<file path="src/rtl/decimal_to_dcb_encoder_pkg.sv">
// ============================================================================
//  Module   : decimal_to_dcb_encoder_pkg
//  Purpose  : Shared digit-width constants for the decimal/octal encoder slice.
//  Contents : DEC_W  - width of the one-hot decimal digit code (10)
//             DCB_W  - width of the binary-coded decimal digit   (4)
//             OCT_W  - width of the one-hot octal code           (8)
//             BIN_W  - width of the 3-bit binary index           (3)
//  Revision : 1.0 - initial release
// ============================================================================
`default_nettype none

package decimal_to_dcb_encoder_pkg;

    localparam int DEC_W = 10;
    localparam int DCB_W = 4;
    localparam int OCT_W = 8;
    localparam int BIN_W = 3;

endpackage : decimal_to_dcb_encoder_pkg

`default_nettype wire

</file>
<file path="src/rtl/decimal_to_dcb_encoder_onehot_prio_enc.sv">
// ============================================================================
//  Module   : onehot_prio_enc
//  Purpose  : Generic combinational priority one-hot-to-index encoder.
//             The highest set bit wins, so a multi-hot input still yields a
//             well-defined index alongside an error flag.
//  Params   : IN_W   - number of one-hot input bits
//             IDX_W  - width of the index output
//  Ports    : i_onehot [IN_W-1:0]  one-hot (ideally) input code
//             o_idx    [IDX_W-1:0] index of the highest set bit, 0 if none
//             o_valid              at least one input bit set
//             o_err                more than one input bit set
//  Revision : 1.0 - initial release
// ============================================================================
`default_nettype none

module onehot_prio_enc #(
    parameter int IN_W  = 8,
    parameter int IDX_W = (IN_W > 1) ? $clog2(IN_W) : 1
) (
    input  logic [IN_W-1:0]  i_onehot,
    output logic [IDX_W-1:0] o_idx,
    output logic             o_valid,
    output logic             o_err
);

    logic [IDX_W-1:0] w_idx;
    logic [IN_W-1:0]  w_low_cleared;

    // Ascending scan: a later (higher) set bit overwrites an earlier one,
    // which gives highest-bit priority without a separate priority chain.
    always_comb begin
        w_idx = '0;
        for (int i = 0; i < IN_W; i++) begin
            if (i_onehot[i]) begin
                w_idx = IDX_W'(i);
            end
        end
    end

    // x & (x-1) clears the lowest set bit; anything left means multi-hot.
    assign w_low_cleared = i_onehot & (i_onehot - IN_W'(1));

    assign o_idx   = w_idx;
    assign o_valid = |i_onehot;
    assign o_err   = |w_low_cleared;

endmodule : onehot_prio_enc

`default_nettype wire

</file>
<file path="src/rtl/decimal_to_dcb_encoder.sv">
// ============================================================================
//  Module   : decimal_to_dcb_encoder
//  Purpose  : Three independent registered code-conversion paths:
//               decimal (one-hot 10) -> dcb (4-bit digit) + valid/err
//               octal   (one-hot 8)  -> binary (3-bit)    + valid/err
//               binary1 (3-bit)      -> octal1 (one-hot 8)
//             Every output is registered with exactly one cycle of latency.
//  Ports    : clk          clock, rising-edge
//             rst          synchronous active-high reset (clears all outputs)
//             decimal[9:0] one-hot decimal digit code
//             dcb[3:0]     binary-coded digit of decimal (highest bit wins)
//             dcb_valid    decimal had at least one bit set
//             dcb_err      decimal had more than one bit set
//             octal[7:0]   one-hot octal code
//             binary[2:0]  index of octal (highest bit wins)
//             binary_valid octal had at least one bit set
//             binary_err   octal had more than one bit set
//             binary1[2:0] binary value to decode
//             octal1[7:0]  one-hot decode of binary1
//  Revision : 1.0 - initial release
// ============================================================================
`default_nettype none

module decimal_to_dcb_encoder
    import decimal_to_dcb_encoder_pkg::*;
(
    input  logic             clk,
    input  logic             rst,
    input  logic [DEC_W-1:0] decimal,
    output logic [DCB_W-1:0] dcb,
    output logic             dcb_valid,
    output logic             dcb_err,
    input  logic [OCT_W-1:0] octal,
    output logic [BIN_W-1:0] binary,
    output logic             binary_valid,
    output logic             binary_err,
    input  logic [BIN_W-1:0] binary1,
    output logic [OCT_W-1:0] octal1
);

    logic [DCB_W-1:0] w_dec_idx;
    logic             w_dec_valid;
    logic             w_dec_err;
    logic [BIN_W-1:0] w_oct_idx;
    logic             w_oct_valid;
    logic             w_oct_err;
    logic [OCT_W-1:0] w_oct1_dec;

    logic [DCB_W-1:0] r_dcb;
    logic             r_dcb_valid;
    logic             r_dcb_err;
    logic [BIN_W-1:0] r_binary;
    logic             r_binary_valid;
    logic             r_binary_err;
    logic [OCT_W-1:0] r_octal1;

    onehot_prio_enc #(
        .IN_W  (DEC_W),
        .IDX_W (DCB_W)
    ) u_dec_enc (
        .i_onehot (decimal),
        .o_idx    (w_dec_idx),
        .o_valid  (w_dec_valid),
        .o_err    (w_dec_err)
    );

    onehot_prio_enc #(
        .IN_W  (OCT_W),
        .IDX_W (BIN_W)
    ) u_oct_enc (
        .i_onehot (octal),
        .o_idx    (w_oct_idx),
        .o_valid  (w_oct_valid),
        .o_err    (w_oct_err)
    );

    // 3->8 decode: always exactly one bit set, including binary1 == 0.
    assign w_oct1_dec = OCT_W'(1) << binary1;

    always_ff @(posedge clk) begin
        if (rst) begin
            r_dcb          <= '0;
            r_dcb_valid    <= 1'b0;
            r_dcb_err      <= 1'b0;
            r_binary       <= '0;
            r_binary_valid <= 1'b0;
            r_binary_err   <= 1'b0;
            r_octal1       <= '0;
        end else begin
            r_dcb          <= w_dec_idx;
            r_dcb_valid    <= w_dec_valid;
            r_dcb_err      <= w_dec_err;
            r_binary       <= w_oct_idx;
            r_binary_valid <= w_oct_valid;
            r_binary_err   <= w_oct_err;
            r_octal1       <= w_oct1_dec;
        end
    end

    assign dcb          = r_dcb;
    assign dcb_valid    = r_dcb_valid;
    assign dcb_err      = r_dcb_err;
    assign binary       = r_binary;
    assign binary_valid = r_binary_valid;
    assign binary_err   = r_binary_err;
    assign octal1       = r_octal1;

endmodule : decimal_to_dcb_encoder

`default_nettype wire

</file>
<file path="config.mk">
export PLATFORM = asap7
export DESIGN_NAME = decimal_to_dcb_encoder
export DESIGN_NICKNAME = d
export VERILOG_FILES = /design/src/rtl/decimal_to_dcb_encoder_pkg.sv /design/src/rtl/decimal_to_dcb_encoder_onehot_prio_enc.sv /design/src/rtl/decimal_to_dcb_encoder.sv
export SDC_FILE = /design/constraint.sdc
export NUM_CORES = 1
export LEC_CHECK = 0
export BUFFER_PORTS_ARGS = -buffer_cell BUFx2_ASAP7_75t_R
export CELL_PAD_IN_SITES_DETAIL_PLACEMENT = 1
export CELL_PAD_IN_SITES_GLOBAL_PLACEMENT = 1
export CORE_UTILIZATION = 38
export CORNER = WC
export CTS_CLUSTER_SIZE = 8
export DETAILED_ROUTE_END_ITERATION = 6
export GPL_TIMING_DRIVEN = 1
export PLACE_DENSITY_LB_ADDON = 0.1
export RECOVER_POWER = 50
export SKIP_CTS_REPAIR_TIMING = 1
export SLEW_MARGIN = 20
export SYNTH_ARGS = -nofsm -noshare
export SYNTH_HDL_FRONTEND = slang
export SYNTH_SLANG_ARGS = --single-unit
</file>
<file path="constraint.sdc">
# times in ps, capacitances in fF
create_clock -name clk -period 550 [get_ports clk]
set_clock_uncertainty 15 [all_clocks]
set_input_delay 82.5 -clock clk [delete_from_list [all_inputs] [get_ports clk]]
set_output_delay 82.5 -clock clk [all_outputs]
set_load 1 [all_outputs]
</file>
### After elaboration in Yosys (flattened, before gate mapping)

Cells that the tools add are included.

| word-level totals | value |
|---|---|
| bits in registers | 19 |
| input bits | 23 |

| cells by class | value |
|---|---|
| $add $sub $neg | 2 |
| shift-type cells | 1 |
| mux-type cells | 16 |
| bitwise operators | 2 |
| reductions and logical operators | 5 |

Operators with widths:

| operator | number |
|---|---|
| 3-bit 2-to-1 mux | 8 |
| 10-bit OR reduction | 2 |
| 8-bit OR reduction | 2 |
| 10-bit bitwise AND | 1 |
| 10-bit by 1-bit subtractor with 10-bit output (second input constant) | 1 |
| 8-bit bitwise AND | 1 |
| 2-bit 2-to-1 mux | 4 |
| 4-bit 2-to-1 mux | 2 |
| 1-bit by 3-bit left shift with 8-bit output (first input constant) | 1 |
| 8-bit by 1-bit subtractor with 8-bit output (second input constant) | 1 |
| 3-bit OR reduction | 1 |
| 1-bit 2-to-1 mux | 2 |

### Logic depth before layout (Yosys ltp)

Gate-level depths: netlist of the first run.

| depth | value |
|---|---|
| depth after elaboration | 9 |
| gate-level depth with buffers | 6 |
| depth with buffers taken out | 5 |

### By module

Synthesis of the first run repeated with hierarchy kept, for this count alone.

| second synthesis, totals | value |
|---|---|
| cell total of the unflattened synthesis | 108 |
| area total of the unflattened synthesis | 13.618 sq um |

Modules (own cells, without submodules):

| module | instances | cells each | area each (sq um) | seq. area each (sq um) |
|---|---|---|---|---|
| decimal_to_dcb_encoder | 1 | 63 | 9.317 | 5.540 |
| onehot_prio_enc at u_dec_enc | 1 | 27 | 2.479 | 0.000 |
| onehot_prio_enc at u_oct_enc | 1 | 18 | 1.822 | 0.000 |

### Worst setup path before layout of the first run

OpenSTA, ideal clock, no wires.

| timing path | value |
|---|---|
| path type | in2reg |
| start point | input port decimal[0] |
| end point | register r_dcb_err (netlist: dcb_err) |
| library setup time | 9.2 ps |
| arrival | 285.0 ps |
| setup slack | 240.8 ps |
| stages on the path | 4 |
| cell sequence | OR4x1 -> OR5x1 -> AND3x1 -> AO21x2 |

| on the way | value |
|---|---|
| cells in the longest elaborated chain, start to end | 3 |

Ends and longest elaborated chain:

| element | line | source |
|---|---|---|
| start, declared | decimal_to_dcb_encoder.sv:29 | `input logic [DEC_W-1:0] decimal,` |
| 10-bit by 1-bit subtractor with 10-bit output | decimal_to_dcb_encoder_onehot_prio_enc.sv:41 | `assign w_low_cleared = i_onehot & (i_onehot - IN_W'(1));` |
| 10-bit bitwise AND (*) | decimal_to_dcb_encoder_onehot_prio_enc.sv:41 |  |
| 10-bit OR reduction (*) | decimal_to_dcb_encoder_onehot_prio_enc.sv:45 | `assign o_err = \|w_low_cleared;` |
| end signal, assigned | decimal_to_dcb_encoder.sv:92 | `r_dcb_err <= w_dec_err;` |
| end, declared | decimal_to_dcb_encoder.sv:51 | `logic r_dcb_err;` |

Mark *: on every way between the ends. The rest lies on a longest branch, timed or not.
A chain may end at the register's enable or synchronous reset.

### Worst setup path in the final report of the first run

| timing path | value |
|---|---|
| start point | register r_binary_valid (netlist: binary_valid) |
| end point | output port binary_valid |

RTL lines:

| element | line | source |
|---|---|---|
| start, declared | decimal_to_dcb_encoder.sv:53 | `logic r_binary_valid;` |
| start signal, assigned | decimal_to_dcb_encoder.sv:94 | `r_binary_valid <= w_oct_valid;` |
| end, declared | decimal_to_dcb_encoder.sv:35 | `output logic binary_valid,` |

No word-level cell between the ends.

==> summary.txt, run 1 <==
Synthesis
  • Flops & latches, synth: 19
  • Synth Instances: 109
  • YS warnings: 1
  • Ranking of synthesized cells by area: DFFHQNx1 (44%), INVx1 (12%), AND3x1 (6.3%)
  • Yosys top cell area share: 44.0%
  • Mean Syn Cell Area: 0.115 um^2
  • Yosys cell types: 20
  • Syn Nets: 132
  • Post-Syn Area: 12.6 um^2
  • Sequential cell area fraction in the yosys report: 44.0%
  • Largest area contributor in the netlist: DFFHQNx1

Layout
  • Reg area: 5.54 um^2
  • Fin nets: 176
  • Multi-input logic area: 5.39 um^2
  • Final cell count without fillers: 194
  • N_diodes: 0
  • Fillers: 265
  • Final Util: 52.6%
  • Syn-to-layout area delta: 35.6%
  • Share of layout cells above drive strength 1: 44.1%

STA
  • RSZ-0062 raised after global routing: no
  • Period Utilization, post-route: 53.3%
  • Max-slew violation count: 0
  • Final setup violation count: 0
  • Worst Max-Slew Pin Slew: 114 ps
  • Post-Route Setup TNS: 0 ps
  • Max_slew headroom: 64.5%
  • Final Critical Period: 293 ps
  • Final Hold Vio Count: 0
  • Peak Freq: 3.41 GHz

Routing
  • WL/cell: 1.25 um
  • DRT Pass-1 Iters: 2
  • DR iter-0 viols: 7
  • Vias per inst: 5.10
  • Routed WL: 243 um
  • M4 WL: 28 um
  • DRC errors left: 0
  • Via count: 990
  • Wire length on M3: 119 um
  • Antenna-violating nets left: 0
  • WL M2: 79 um

Power
  • LEAKAGE: 187 nW
  • Cell area power density: 3850 mW/mm^2
  • Comb pwr share: 19.0%
  • Tot Pwr: 65.7 uW
  • Sw Share: 23.5%
  • VDD IR max: 2.21 mV
  • Sequential Power Share: 51.0%
  • P_sw: 15.4 uW
  • Clock power frac: 30.1%
  • P_int: 50.1 uW

Min path
  • Min-Delay Path Depth: 2
  • Hold Path Class: input pin to flip-flop

Clock tree
  • CTS max path bufs: 2
  • Clock tree root driver cell: BUFx2
  • Clk sinks: 19
  • Total CTS buffers: 3
  • # H-tree levels: 1
  • Clock-pin slew on the worst setup and hold paths: 51 ps
  • TritonCTS clock tree: built

Placed design
  • DPL Wire Length: 215 um
  • DP Cell Count: 190
  • GPL Wtd Cong: 0.484
  • Port Buffer Count: 41

Setup path
  • WP data required: 453 ps
  • WS Path Type: flip-flop to output pin
  • Worst Path Arrival: 196 ps
  • CP Capture Type: output pin
  • Crit path max fanout: 1
  • CP Launch Type: flip-flop

Global route
  • First-pass GRT wire length: 406 um
  • Gr usage total: 5.18%
  • Vias in the first global route: 1073
  • Pin count of the biggest net entering global routing: 13
  • Grt ovf: 0

Status
  • Outcome: completed

Die
  • Die width: 7.75 um
  • Core area: 32.5 um^2
  • Standard-cell row count: 21
  • Die area: 60.1 um^2
  • Boundary pin count: 42
  • Initial cell density of the core: 38.8%
  • Die Y: 7.75 um

Job
  • Max Cap Viol: 0
==> per-stage QoR <==
stage	worst slack (ps)	cell area (um^2)	hold slack, ps
detailed placement	198	16.6	104
global route	246	17.1	25.8
finish	257	17.1	24.1
CTS	254	17.1	24.0
floorplan	241	12.6	62.8
global placement	201	16.6	103
==> layout by cell type, fill, tap and decap left out <==
master and instances:
OR5x1 1, AND3x1 9, DFFHQNx1 19, AO21x2 1, BUFx10 1, AND2x2 5
AO21x1 6, OR4x1 6, INVx1 34, OR2x2 3, OA21x2 3, OR3x1 6
AO221x1 1, AO222x2 1, MAJx2 4, OA22x2 1, NOR2x1 3, BUFx2 44
OA211x2 3, OR4x2 1
==> logic make-up (layout without fill, tap and decap cells) <==
logic type      Yosys count  count (layout)  share of synthesized area (%)
buf+inv                  36              79                           13.1
flops                    19              19                           44.0
simple gates             34              34                           24.8
fa+ha+maj                 4               4                           4.17
compound gates           16              16                           13.9
==> critical path: stages, from the launching register on <==
cell	delay, ps
DFFHQNx1	84
INVx1	16
BUFx2	28
==> Yosys cell counts <==
cell type / count
AO21x1: 6
OA211x2: 3
AND2x2: 5
NOR2x1: 3
OA22x2: 1
OR5x1: 1
OR4x1: 6
OA21x2: 3
DFFHQNx1: 19
AO222x2: 1
AND3x1: 9
BUFx3: 1
OR3x1: 6
OR2x2: 3
AO21x2: 1
MAJx2: 4
AO221x1: 1
INVx1: 34
OR4x2: 1
BUFx2: 1
==> power by group through the flow <==
stage	combinational, mW	clock [mW]	sequential, mW
after global placement	0.0123	0	0.0348
final	0.0125	0.0198	0.0335
after global routing	0.0132	0.0206	0.0336
after detailed placement	0.0126	0	0.0348
after floorplan	0.00661	0	0.0347
after CTS	0.0126	0.0201	0.0335
==> registers in the layout, indices dropped and copies added, names as in the netlist <==
name / cells
binary_valid: 1
dcb_valid: 1
binary_err: 1
dcb: 4
binary: 3
dcb_err: 1
octal1: 8
==> area by class of cell <==
type,count,area share (%)
Sequential cell,19,32.5
Multi-Input combinational cell,54,31.6
Timing Repair Buffer,41,17.5
Inverter,34,8.72
Tap cell,42,7.18
Clock buffer,4,2.48
==> layer usage <==
metal | GRT usage, % | up-vias | part of all wire [%]
M2 | 8.63 | 481 | 33
M4 | 2.52 | 19 | 12
M5 | 2.83 | 0 | 6.2
M7 | 0 | - | 0
M1 | - | 437 | -
M3 | 11.4 | 53 | 49
M6 | 0 | 0 | 0
==> worst paths after layout <==
check	from	endpoint	slack, ps
max	binary_valid	binary_valid	257
min	rst	dcb[3]	24
No activity file was read; power rests on OpenSTA's default activity.
==> run 2, diff against run 1 <==
--- a/config.mk
+++ b/config.mk
@@ -8,7 +8,7 @@
 export BUFFER_PORTS_ARGS = -buffer_cell BUFx2_ASAP7_75t_R
 export CELL_PAD_IN_SITES_DETAIL_PLACEMENT = 1
 export CELL_PAD_IN_SITES_GLOBAL_PLACEMENT = 1
-export CORE_UTILIZATION = 38
+export CORE_UTILIZATION = 31
 export CORNER = WC
 export CTS_CLUSTER_SIZE = 8
 export DETAILED_ROUTE_END_ITERATION = 6
==> constraint.sdc (replaced) <==
# times in ps, capacitances in fF
create_clock -name clk -period 240 [get_ports clk]
set_clock_uncertainty 15 [all_clocks]
set_input_delay 36 -clock clk [delete_from_list [all_inputs] [get_ports clk]]
set_output_delay 36 -clock clk [all_outputs]
set_load 1 [all_outputs]
==> summary.txt, run 2 (synthesis gave the netlist of run 1 again) <==
Setup path
  • CP Launch Type: flip-flop
  • WP data required: 189 ps
  • WS Path Type: flip-flop to output pin
  • CP Buf/Inv Count: 2
  • Worst Path Arrival: 196 ps
  • Levels on crit path: 2
  • Slowest-stage cell, CP: DFFHQNx1
  • Crit path max fanout: 1
  • Cell family with most CP delay: flip-flops
  • CP Capture Type: output pin
  • CP Cell Sequence: INVx1 > BUFx3
  • Largest stage delay, worst path: 85 ps

Power
  • P_sw: 36.5 uW
  • Clock power frac: 28.9%
  • Sequential Power Share: 49.0%
  • P_int: 120 uW
  • Sw Share: 23.3%
  • Cell area power density: 8150 mW/mm^2
  • VDD IR max: 2.30 mV
  • Comb pwr share: 22.0%
  • LEAKAGE: 228 nW

Routing
  • M4 WL: 23 um
  • DRC errors left: 0
  • DR iter-0 viols: 22
  • Via count: 1071
  • Antenna-violating nets left: 0
  • Wire length on M3: 127 um
  • WL M2: 96 um
  • Routed WL: 260 um
  • DRT Pass-1 Iters: 3
  • Vias per inst: 4.85
  • WL/cell: 1.18 um

STA
  • RSZ-0062 raised after global routing: yes
  • Final Critical Period: 247 ps
  • Slack of the critical path: -7.36 ps
  • Period Utilization, post-route: 103%
  • Max-slew violation count: 0
  • Max_slew headroom: 83.9%
  • Final setup violation count: 17
  • Peak Freq: 4.04 GHz
  • Worst Max-Slew Pin Slew: 51.4 ps
  • Final Hold Vio Count: 0

Layout
  • Final cell count without fillers: 221
  • Most frequent cells in the layout: BUFx2 (44), INVx1 (34), BUFx3 (23)
  • Syn-to-layout area delta: 52.5%
  • Final Util: 48.9%
  • N_diodes: 0
  • Commonest non-fill, non-tap cell in the layout: BUFx2
  • Fin nets: 199
  • Share of layout cells above drive strength 1: 51.4%
  • Max FFs per register: 8
  • Multi-input logic area: 5.39 um^2
  • Reg area: 5.54 um^2
  • Fillers: 310

Placed design
  • DP Cell Count: 212
  • Port Buffer Count: 41
  • DPL Wire Length: 230 um
  • GPL Wtd Cong: 0.464

Clock tree
  • # H-tree levels: 1
  • Clock tree root driver cell: BUFx2
  • Clk sinks: 19
  • Total CTS buffers: 3
  • Clock-pin slew on the worst setup and hold paths: 51 ps
  • CTS max path bufs: 2
  • TritonCTS clock tree: built

Die
  • Die area: 70.1 um^2
  • Initial cell density of the core: 32.1%
  • Die width: 8.37 um
  • Standard-cell row count: 23
  • Boundary pin count: 42
  • Die Y: 8.37 um
  • Core area: 39.2 um^2

Global route
  • First-pass GRT wire length: 425 um
  • Gr usage total: 4.73%
  • Pin count of the biggest net entering global routing: 12
  • Vias in the first global route: 1143
  • Grt ovf: 0

Min path
  • Min-Delay Path Depth: 3
  • Hold Path Class: input pin to flip-flop

Status
  • Outcome: complete, but fails checks
  • Violated checks: setup timing

Job
  • Max Cap Viol: 0
## run 2: worst min-delay path, cell delays in order
cell	delay (ps)
BUFx2	21
BUFx2	32
NOR2x1	18
## run 2: through the flow
stage          power, mW  cell area [um^2]  setup TNS [ps]  hold WS, ps  setup slack, ps
6_report           0.156              19.2           -62.3        0.106            -7.36
3_3_place_gp       0.112              18.1            -113         63.4            -38.8
4_1_cts            0.156              18.5            -147        -19.5            -11.8
5_1_grt            0.162              19.2            -260        0.574            -18.2
2_1_floorplan     0.0946              12.6           -7.54         16.3            -7.54
3_5_place_dp       0.112              18.1            -125         64.0            -44.5
## run 2: cell type report
| class | count | share of cell area [%] |
|---|---|---|
| Sequential cell | 19 | 28.9 |
| Multi-Input combinational cell | 54 | 28.1 |
| Timing Repair Buffer | 64 | 26.1 |
| Inverter | 34 | 7.75 |
| Tap cell | 46 | 6.99 |
| Clock buffer | 4 | 2.20 |
## run 2: layer usage
| layer | up-vias | GRT usage (%) | share of wire, % |
|---|---|---|---|
| M6 | 0 | 0 | 0 |
| M4 | 16 | 2.06 | 8.8 |
| M1 | 483 | - | - |
| M2 | 526 | 8.50 | 37 |
| M5 | 0 | 2.92 | 4.6 |
| M3 | 46 | 9.79 | 49 |
| M7 | - | 0 | 0 |
## run 2: final timing paths
kind,endpoint,startpoint,slack [ps]
worst max-delay path,octal1[1],octal1[1],-7
worst min-delay path,dcb[3],rst,0.1
## run 2: power by group through the flow
stage               Clock, mW  Combinational, mW  Sequential, mW
global placement            0             0.0321          0.0796
finish                 0.0453             0.0344          0.0767
detailed placement          0             0.0326          0.0797
floorplan                   0             0.0150          0.0795
CTS                    0.0463             0.0327          0.0767
global route           0.0485             0.0364          0.0769
==> run 3, diff against run 2 <==
--- a/config.mk
+++ b/config.mk
@@ -15,6 +15,7 @@
 export GPL_TIMING_DRIVEN = 1
 export PLACE_DENSITY_LB_ADDON = 0.1
 export RECOVER_POWER = 50
+export SETUP_SLACK_MARGIN = 50.0
 export SKIP_CTS_REPAIR_TIMING = 1
 export SLEW_MARGIN = 20
 export SYNTH_ARGS = -nofsm -noshare
==> summary.txt, run 3 (synthesis gave the netlist of run 1 again) <==
Setup path
  • Crit path max fanout: 1
  • Slowest-stage cell, CP: DFFHQNx1
  • WS Path Type: flip-flop to output pin
  • Setup crit end: binary[1]
  • Cell family with most CP delay: flip-flops
  • Levels on crit path: 2
  • Worst Path Arrival: 193 ps
  • WP data required: 189 ps
  • CP Capture Type: output pin
  • Setup crit start: binary[1]
  • CP Buf/Inv Count: 2
  • Largest stage delay, worst path: 83 ps
  • CP Launch Type: flip-flop
  • CP Cell Sequence: INVx1 > BUFx3

Layout
  • N_diodes: 0
  • Syn-to-layout area delta: 55.5%
  • Post-Layout Inst Area: 19.6 um^2
  • Max FFs per register: 8
  • Commonest non-fill, non-tap cell in the layout: BUFx2
  • Share of layout cells above drive strength 1: 52.0%
  • Final cell count without fillers: 221
  • Fin nets: 199
  • Most frequent cells in the layout: BUFx2 (39), INVx1 (33), BUFx3 (24)

Placed design
  • GPL Wtd Cong: 0.471
  • Port Buffer Count: 41
  • Placed Area: 18.0 um^2
  • DP Cell Count: 210
  • Dpl ws: -43.3 ps
  • DPL Wire Length: 225 um

STA
  • Final Critical Period: 244 ps
  • Final setup violation count: 18
  • Final Hold Vio Count: 0
  • Slack of the critical path: -4.32 ps
  • RSZ-0062 raised after global routing: yes
  • Worst Max-Slew Pin Slew: 49.6 ps
  • Max_slew headroom: 84.5%
  • Peak Freq: 4.09 GHz
  • Max-slew violation count: 0
  • Period Utilization, post-route: 102%

Global route
  • Grt ovf: 0
  • Pin count of the biggest net entering global routing: 12
  • Gr usage total: 4.70%
  • Vias in the first global route: 1113
  • First-pass GRT wire length: 422 um

Clock tree
  • Clock-pin slew on the worst setup and hold paths: 50 ps
  • Clock tree root driver cell: BUFx2
  • Total CTS buffers: 3
  • # H-tree levels: 1
  • CTS max path bufs: 2
  • Clk sinks: 19
  • TritonCTS clock tree: built

Die
  • Die Y: 8.37 um
  • Standard-cell row count: 23
  • Die area: 70.1 um^2
  • Core area: 39.2 um^2
  • Initial cell density of the core: 32.1%
  • Die width: 8.37 um
  • Boundary pin count: 42

Routing
  • DR iter-0 viols: 16
  • Routed WL: 255 um
  • DRT Pass-1 Iters: 4
  • Vias per inst: 4.91
  • Antenna-violating nets left: 0
  • WL/cell: 1.15 um
  • DRC errors left: 0
  • Via count: 1086

Min path
  • Hold Path Class: input pin to flip-flop

Power
  • VDD IR max: 2.30 mV
  • LEAKAGE: 236 nW
  • Cell area power density: 8050 mW/mm^2

Status
  • Violated checks: setup timing
  • Outcome: complete, but fails checks

Job
  • Max Cap Viol: 0
## run 3: power by group
| group | internal [mW] | leakage [nW] | switching [mW] |
|---|---|---|---|
| Clock | 0.0237 | 7.07 | 0.0213 |
| Combinational | 0.0216 | 175 | 0.0141 |
| Sequential | 0.0758 | 54.1 | 0.000872 |
| Total | 0.121 | 236 | 0.0363 |
## run 3: worst min-delay path by stage
stage / start / end / slack (ps) / cells past startpoint
after floorplan: rst / dcb[3] / 16 / 1
after detailed placement: rst / dcb[3] / 56 / 2
after global routing: binary1[1] / octal1[7] / 5 / 3
after CTS: rst / dcb[3] / -25 / 2
after global placement: rst / dcb[3] / 55 / 2
final: binary1[1] / octal1[7] / 9 / 3
## run 3: layer usage
| layer | part of all wire [%] | wire (um) | GRT usage [%] | vias to the layer above |
|---|---|---|---|---|
| M7 | 0 | 0 | 0 | - |
| M1 | - | - | - | 483 |
| M3 | 51 | 130 | 9.74 | 46 |
| M6 | 0 | 0 | 0 | 0 |
| M5 | 5.9 | 15 | 3.11 | 0 |
| M2 | 35 | 88 | 8.63 | 538 |
| M4 | 8.2 | 21 | 1.57 | 19 |
## run 3: cell type report
type / count / area [um^2]
Clock buffer: 4 / 0.423
Timing Repair Buffer: 64 / 5.37
Tap cell: 46 / 1.34
Sequential cell: 19 / 5.54
Fill cell: 311 / 19.7
Inverter: 34 / 1.50
Multi-Input combinational cell: 54 / 5.39
## run 3: through the flow
| step | hold WS (ps) | util [%] | TNS [ps] | power [mW] |
|---|---|---|---|---|
| 5_1_grt | 5.13 | 49.9 | -255 | 0.163 |
| 4_1_cts | -25.1 | 46.9 | -138 | 0.155 |
| 2_1_floorplan | 16.3 | - | -7.54 | 0.0947 |
| 3_3_place_gp | 54.5 | 45.8 | -84.8 | 0.111 |
| 3_5_place_dp | 55.8 | 45.8 | -92.3 | 0.112 |
| 6_report | 9.34 | 49.9 | -41.4 | 0.158 |
